**config.mk**
```make
export PLATFORM = asap7
export DESIGN_NAME = windowed_register_file
export DESIGN_NICKNAME = d
export VERILOG_FILES = /design/src/rtl/windowed_register_file.sv
export SDC_FILE = /design/constraint.sdc
export NUM_CORES = 2
export LEC_CHECK = 0
export BUFFER_PORTS_ARGS = -buffer_cell BUFx2_ASAP7_75t_R
export CELL_PAD_IN_SITES_DETAIL_PLACEMENT = 0
export CELL_PAD_IN_SITES_GLOBAL_PLACEMENT = 1
export CORE_MARGIN = 1.2
export CORE_UTILIZATION = 30
export CORNER = WC
export CTS_CLUSTER_SIZE = 12
export DETAILED_ROUTE_END_ITERATION = 16
export HOLD_SLACK_MARGIN = 2.0
export MAX_ROUTING_LAYER = M5
export PLACE_DENSITY_LB_ADDON = 0.1
export SLEW_MARGIN = 20
export SYNTH_ARGS = -nofsm -noshare
export SYNTH_HDL_FRONTEND = slang
export SYNTH_SLANG_ARGS = --single-unit
```
**constraint.sdc**
```tcl
# times in ps, capacitances in fF
create_clock -name Clk -period 631 [get_ports Clk]
set_input_delay 63.1 -clock Clk [delete_from_list [all_inputs] [get_ports Clk]]
set_output_delay 63.1 -clock Clk [all_outputs]
set_load 0.5 [all_outputs]
```
**src/rtl/windowed_register_file.sv**
```systemverilog
// Windowed SPARC-style register file: NWINDOWS overlapping windows plus 8 globals,
// internal CWP with SAVE/RESTORE trap detection and a zeroing scrub sequencer.
// Optional same-cycle write-to-read forwarding when RF_WRITE_BYPASS_EN is defined.
module windowed_register_file #(
    parameter int WIDTH    = 32,
    parameter int NWINDOWS = 4,
    parameter int CWP_W    = 2
) (
    input  logic                Clk,
    input  logic                Clr,
    input  logic [4:0]          in_PA,
    input  logic [4:0]          in_PB,
    input  logic [4:0]          in_PC,
    input  logic                wr_en,
    input  logic [WIDTH-1:0]    wr_data,
    output logic [WIDTH-1:0]    out_PA,
    output logic [WIDTH-1:0]    out_PB,
    input  logic                save,
    input  logic                restore,
    input  logic [NWINDOWS-1:0] wim,
    input  logic                cwp_load,
    input  logic [CWP_W-1:0]    cwp_in,
    input  logic                scrub,
    output logic [CWP_W-1:0]    cwp,
    output logic                ovf,
    output logic                unf,
    output logic                cmd_err,
    output logic                busy
);
    localparam int               NPHYS  = 8 + 16 * NWINDOWS;
    localparam int               PW     = $clog2(NPHYS);
    localparam logic [PW-1:0]    LAST   = PW'(NPHYS - 1);
    localparam logic [CWP_W:0]   NW_EXT = (CWP_W + 1)'(NWINDOWS);
    localparam logic [CWP_W-1:0] TOP_W  = CWP_W'(NWINDOWS - 1);
    localparam logic [NWINDOWS-1:0] ONE = {{(NWINDOWS - 1){1'b0}}, 1'b1};

    typedef enum logic {S_IDLE, S_SCRUB} state_t;

    logic [WIDTH-1:0] r_mem [NPHYS];
    state_t           r_state;
    logic [PW-1:0]    r_idx;
    logic [CWP_W-1:0] r_cwp;
    logic             r_busy, r_ovf, r_unf, r_err;

    logic [PW-1:0]    w_pa_phys, w_pb_phys, w_wr_phys;
    logic [CWP_W-1:0] w_save_t, w_rest_t;
    logic             w_save_hit, w_rest_hit, w_wr_ok, w_busy_cmd;

    // Outs and locals are contiguous per window; ins alias the next window's outs.
    function automatic logic [PW-1:0] f_phys(input logic [4:0] r, input logic [CWP_W-1:0] w);
        int wi, wn, p;
        wi = int'(w);
        wn = (wi == NWINDOWS - 1) ? 0 : wi + 1;
        if (r < 5'd8)       p = int'(r);
        else if (r < 5'd24) p = 16 * wi + int'(r);
        else                p = 16 * wn + int'(r) - 16;
        return PW'(p);
    endfunction

    assign w_pa_phys  = f_phys(in_PA, r_cwp);
    assign w_pb_phys  = f_phys(in_PB, r_cwp);
    assign w_wr_phys  = f_phys(in_PC, r_cwp);
    assign w_wr_ok    = wr_en && !r_busy && (in_PC != 5'd0);
    assign w_busy_cmd = wr_en || save || restore || cwp_load;

    assign w_save_t   = (r_cwp == '0) ? TOP_W : r_cwp - 1'b1;
    assign w_rest_t   = (r_cwp == TOP_W) ? '0 : r_cwp + 1'b1;
    assign w_save_hit = |(wim & (ONE << w_save_t));
    assign w_rest_hit = |(wim & (ONE << w_rest_t));

`ifdef RF_WRITE_BYPASS_EN
    assign out_PA = (in_PA == 5'd0) ? '0 :
                    (w_wr_ok && (w_wr_phys == w_pa_phys)) ? wr_data : r_mem[w_pa_phys];
    assign out_PB = (in_PB == 5'd0) ? '0 :
                    (w_wr_ok && (w_wr_phys == w_pb_phys)) ? wr_data : r_mem[w_pb_phys];
`else
    assign out_PA = (in_PA == 5'd0) ? '0 : r_mem[w_pa_phys];
    assign out_PB = (in_PB == 5'd0) ? '0 : r_mem[w_pb_phys];
`endif

    assign cwp     = r_cwp;
    assign ovf     = r_ovf;
    assign unf     = r_unf;
    assign cmd_err = r_err;
    assign busy    = r_busy;

    always_ff @(posedge Clk or negedge Clr) begin
        if (!Clr) begin
            for (int i = 0; i < NPHYS; i++) r_mem[i] <= '0;
        end else if (r_state == S_SCRUB) begin
            r_mem[r_idx] <= '0;
        end else if (w_wr_ok) begin
            r_mem[w_wr_phys] <= wr_data;
        end
    end

    always_ff @(posedge Clk or negedge Clr) begin
        if (!Clr) begin
            r_state <= S_IDLE;
            r_idx   <= '0;
            r_cwp   <= '0;
            r_busy  <= 1'b0;
            r_ovf   <= 1'b0;
            r_unf   <= 1'b0;
            r_err   <= 1'b0;
        end else begin
            r_ovf <= 1'b0;
            r_unf <= 1'b0;
            r_err <= 1'b0;
            case (r_state)
                S_IDLE: begin
                    // cwp_load outranks SAVE/RESTORE; a rejected command leaves cwp alone.
                    if (cwp_load) begin
                        if ({1'b0, cwp_in} >= NW_EXT) r_err <= 1'b1;
                        else                          r_cwp <= cwp_in;
                    end else if (save && restore) begin
                        r_err <= 1'b1;
                    end else if (save) begin
                        if (w_save_hit) r_ovf <= 1'b1;
                        else            r_cwp <= w_save_t;
                    end else if (restore) begin
                        if (w_rest_hit) r_unf <= 1'b1;
                        else            r_cwp <= w_rest_t;
                    end
                    if (scrub) begin
                        r_state <= S_SCRUB;
                        r_busy  <= 1'b1;
                        r_idx   <= '0;
                    end
                end
                S_SCRUB: begin
                    if (w_busy_cmd) r_err <= 1'b1;
                    r_idx <= r_idx + 1'b1;
                    if (r_idx == LAST) begin
                        r_state <= S_IDLE;
                        r_busy  <= 1'b0;
                    end
                end
                default: r_state <= S_IDLE;
            endcase
        end
    end
endmodule
```
---- Word-level counts from Yosys, hierarchy flattened ----
Cells that the tools add are included.
word-level totals
  register bits after elaboration ......... 2,318
  output and inout port bits .............. 70
  bits of input ports ..................... 60
operators by class
  magnitude comparators ................... 12
  eq/ne operators ......................... 8
  add/subtract/negate cells ............... 13
  reduce and logical (&&, ||, !) cells .... 19
  mux-type cells .......................... 53
  shifts and indexed selects .............. 2
  bitwise logic cells ..................... 9
operators with widths
  operator              count
  $mux 2304             2
  $and 2304x2304->2304  1
  $bwmux 2304           1
  $not 2304->2304       1
  $bmux 32 s7           2
  $demux 32 s7          2
  $mux 32               8
  $mux 7                7
  $ge 8x8->1 const B    4
  $not 7->8             4
  $add 6x5->7           3
  $add 7x5->7           3
  $mux 1                18
  $lt 8x1->1 const B    2
  $mux 2                8
  $lt 5x4->1 const B    3
  $lt 5x5->1 const B    3
  $pmux 7 s2            1
  $sub 7x6->7 const B   2
  $logic_not 5->1       2
  $and 4x4->4           2
  $reduce_or 4->1       2
  $shl 1x2->4 const A   2
  $add 7x1->7 const B   1
  other kinds (22)      32

---- Longest topological paths before layout ----
  depth after elaboration ................. 14
  gate-level depth with buffers ........... 12
  gate-level depth less buffers ........... 7

---- Worst setup path before layout ----
No wires, ideal clock.
  kind .................................... register -> output
  from .................................... register r_cwp[0], in the netlist cwp[0]
  to ...................................... output port out_PB[6]
  stages on the path, launching flop included .. 10
  buffers on the path ..................... 3
  path slack .............................. 75.3 ps
  data arrival time ....................... 492.6 ps
  required time ........................... 567.9 ps
  cells stage by stage .................... DFFASRHQNx1 > BUFx3 > AND2x2 > AO21x1 > OA21x2 > BUFx2 > BUFx2 > OA211x2 > OA33x2 > AND3x1
on the way
  longest elaborated chain between the ends .. 11
RTL lines
  element                                         RTL line  source
  start: declaration                              42        logic [CWP_W-1:0] r_cwp;
  start signal: assignment                        115       else r_cwp <= cwp_in;
  start signal: assignment                        120       else r_cwp <= w_save_t;
  start signal: assignment                        123       else r_cwp <= w_rest_t;
  $add 2x1->3 or $eq 2x1->1 (tied branches)       53        wn = (wi == NWINDOWS - 1) ? 0 : wi + 1;
  $mux 3                                          53
  $add 7x5->7                                     56        else p = 16 * wn + int'(r) - 16;
  $sub 7x6->7                                     56
  $mux 7 (*)                                      55        else if (r < 5'd24) p = 16 * wi + int'(r);
  $mux 7 (*)                                      54        if (r < 5'd8) p = int'(r);
  $not 7->8 (not written as such) (*)             78        assign out_PB = (in_PB == 5'd0) ? '0 : r_mem[w_pb_phys];
  $bmux 32 s7 (*)                                 78
  $mux 32 (not written as such) (*) (2 in a row)  78
  $mux 32 (*)                                     78
  end: declaration                                17        output logic [WIDTH-1:0] out_PB,
Every way passes the cells marked *; elsewhere a longest branch is shown, timed or not. The select of a mux whose other input is x is not followed.

---- Worst setup path after layout ----
  from .................................... register r_cwp[0], in the netlist cwp[0]
  to ...................................... output port out_PB[8]
The elaborated chain is that of the path after synthesis.

==> impl_metrics.tcl <==
set metrics [dict create \
    synth_flop_cell "DFFASRHQNx1" \
    r2r-start "cwp[1]" \
    required_ps 568 \
    ff2ff_setup_slack_ps -32 \
    grt.total_usage_pct 19.5 \
    wirelength_mm 104 \
    syn_area_sq_mm 0.00223 \
    ctsHtreeMaxLevel 4 \
    wl_m2_mm 40.2 \
    m3_length_mm 50.2 \
    syn_avg_cell_area_sq_um 0.125 \
    ios 130 \
    rows 318 \
    layout.nets 18600 \
    start_util_pct 30.2 \
    p_leak_nw 25700 \
    rr_worst_depth 16 \
    avgRoutedWirePerCell_um 5.31 \
    die_area_sq_mm 0.00786 \
    hold_violations 0 \
    drtIter0Drc 6109 \
    clock_latency_ps 196 \
    slew_violations 0 \
    globalplace.congestion 0.661 \
    pre_cts_ws_ps -169 \
    synth_top_cell_area_share_pct 39.4 \
    status "finished with violations" \
    cts_root_buf "BUFx24" \
    synthAdderAreaFrac_pct 0 \
    synth_cells 17800 \
    yosys_warnings 1 \
    cts_num_sinks 2318 \
    rsz0062_at_grt "true" \
    worst_pin_slew_ps 259 \
    crit_top_cell "BUFx6f" \
    die_width_um 88.6 \
    cp_cell_sequence "BUFx6f, BUFx6f, INVx4, BUFx3, BUFx6f, AND3x4, OR2x6, BUFx12f, BUFx12f, OA211x2, OA33x2, AND3x4, BUFx6f" \
    hold_class "in -> reg" \
    via_per_inst 9.77 \
    critPathArrivalTime_ps 840 \
    synth.distinct_cells 34 \
    drive_gt1_share_pct 28.8 \
    slew_headroom_pct 19.2 \
    violations "negative setup slack" \
    gr-total-overflow 0 \
    crit_type "reg -> out" \
    die_y_um 88.6 \
    cap_violations 0 \
    synth_seq_area_share_pct 39.4 \
    worstPathMaxFanout 6 \
    dpl.hpwl_mm 69.6 \
    min-delay-start "wr_data[30]" \
    grt_pass1_vias 148000 \
    period_needed_ps 903 \
    max_freq_ghz 1.11 \
    final_cell_mix "2318 x DFFASRHQNx1, 2318 x TIEHIx1, 2260 x INVx1, 2104 x AO32x1, 2078 x OA211x2" \
    grt_pass1_wl_mm 133 \
    clk_pin_slew_ps 19 \
    synthSimpleGateAreaFrac_pct 14.7 \
    min_path_cells 6 \
    drc 0 \
    antennaDiodeCount 0 \
    worst_slack_ps -272 \
    finalCritPeriodShare_pct 143 \
    whs_endpoint "r_mem[830]" \
    wl_m4_mm 12.2 \
    cts_buffers 215 \
    core-area_sq_mm 0.00740 \
    drtAntennaViolNets 0 \
    clk_path_buf_depth 4 \
    crit_path_end_kind "output pin" \
    portBuffers 129 \
    power_density_mw_per_mm2 4090 \
    synth_compound_area_share_pct 28.1 \
    yosys.area.top_type "DFFASRHQNx1" \
    first_pass_iters 6 \
    fill_cells 35800 \
    critPathSlowestCell "DFFASRHQNx1" \
    vias 192000 \
    vdd_drop_max_mv 3.52 \
    synth_area_leaders "DFFASRHQNx1 39%, BUFx2 12%, AO32x1 11%, OA211x2 11%, NAND2x1 7.6%" \
    final-seq-area_sq_um 879 \
    setup_violations 312 \
    ys_ff_latch 2318 \
    startpoint_type "flip-flop" \
    finClkSkew_ps 19.5 \
    multi_input_area_sq_um 963 \
    cts_tree "built" \
    worstReg2RegEnd "r_mem[6]" \
    crit_path_max_incr_delay_ps 92 \
    area_growth_pct 8.20 \
    fin_util_pct 32.6 \
    synth_comb_area_leader "compound AO/OA/AOI/OAI gates" \
    fin_setup_tns_ps -17993 \
    grt_max_degree 95 \
    async_flop_share_pct 100 \
    synthXorXnorAreaFrac_pct 0.00719 \
]
what timing repair did:
action	in CTS	in global routing
setup buffers	59	84
setup endpoints to repair	398	762
gates cloned	7	31
hold endpoints to repair	2165	0
hold buffers	205	0
pin swaps	125	179
where the power goes:
part	internal (mW)	total (mW)	switching (mW)
Sequential	2.07	2.18	0.112
Combinational	1.41	3.49	2.06
Clock	2.75	4.19	1.44
cell families after synthesis:
family / count (synthesis)
compound gates: 5497
xor+xnor: 1
buf+inv: 6297
flops: 2318
other cells: 1
simple gates: 3697
worst max-delay path: cells and delay by family (launching register included):
kind | cells | cell delay (ps)
AND/OR/NAND/NOR | 3 | 142
flip-flops | 1 | 92
buffers and inverters | 8 | 223
AO/OA/AOI/OAI | 2 | 162
routing by layer:
metal | up-vias | share of wire [%] | GRT usage (%)
M1 | 59800 | - | -
M2 | 118000 | 38 | 35.0
M3 | 13400 | 48 | 30.3
M4 | 876 | 12 | 6.08
M5 | 0 | 1.8 | 1.69
M6 | 0 | 0 | -
M7 | - | 0 | -
sequential cells by signal, summed over array words and instances (netlist names):
signal / flops
r_mem: 2304
r_idx: 7
cwp: 2
busy: 1
cmd_err: 1
ovf: 1
r_state: 1
unf: 1
layout make-up:
class	instances	area share, %
Timing Repair Buffer	2211	10.0
Inverter	2270	4.13
Multi-Input combinational cell	9195	39.9
Tap cell	1116	1.35
Tie cell	2318	4.20
Sequential cell	2318	36.4
Clock buffer	220	3.99
Clock inverter	7	0.0592
per-stage QoR:
step | power [mW] | area (sq um) | instances | hold WS [ps]
after floorplan | 3.90 | 2330 | 20100 | 34.9
after global placement | 5.24 | 2250 | 19100 | 83.4
after detailed placement | 5.24 | 2250 | 19100 | 83.5
after CTS | 9.66 | 2380 | 19500 | 2.01
after global routing | 10.1 | 2410 | 19700 | 14.6
final | 9.86 | 2410 | 19700 | 46.1
Yosys cell counts (43+ instances only):
| cell | n |
|---|---|
| AOI21x1 | 83 |
| OR2x2 | 119 |
| AND4x1 | 49 |
| AND3x1 | 254 |
| OA21x2 | 261 |
| AO32x1 | 2104 |
| NOR2x1 | 290 |
| BUFx2 | 3804 |
| DFFASRHQNx1 | 2318 |
| NAND2x1 | 1949 |
| OR4x1 | 218 |
| OR3x1 | 594 |
| INVx1 | 2266 |
| AND2x2 | 219 |
| OA211x2 | 2078 |
| AOI211x1 | 81 |
| AO22x1 | 96 |
| BUFx3 | 199 |
| OA33x2 | 43 |
| AO21x1 | 658 |
worst max path at each step:
stage	from	to	slack, ps	depth (start not counted)
floorplan	cwp[0]	out_PB[6]	75	9
finish	cwp[0]	out_PB[8]	-272	13
CTS	cwp[0]	out_PA[16]	-331	13
global route	cwp[0]	out_PB[17]	-316	13
detailed placement	in_PB[0]	out_PB[28]	-169	13
global placement	in_PB[0]	out_PB[28]	-172	13
Power figures use the tool's default switching activity.
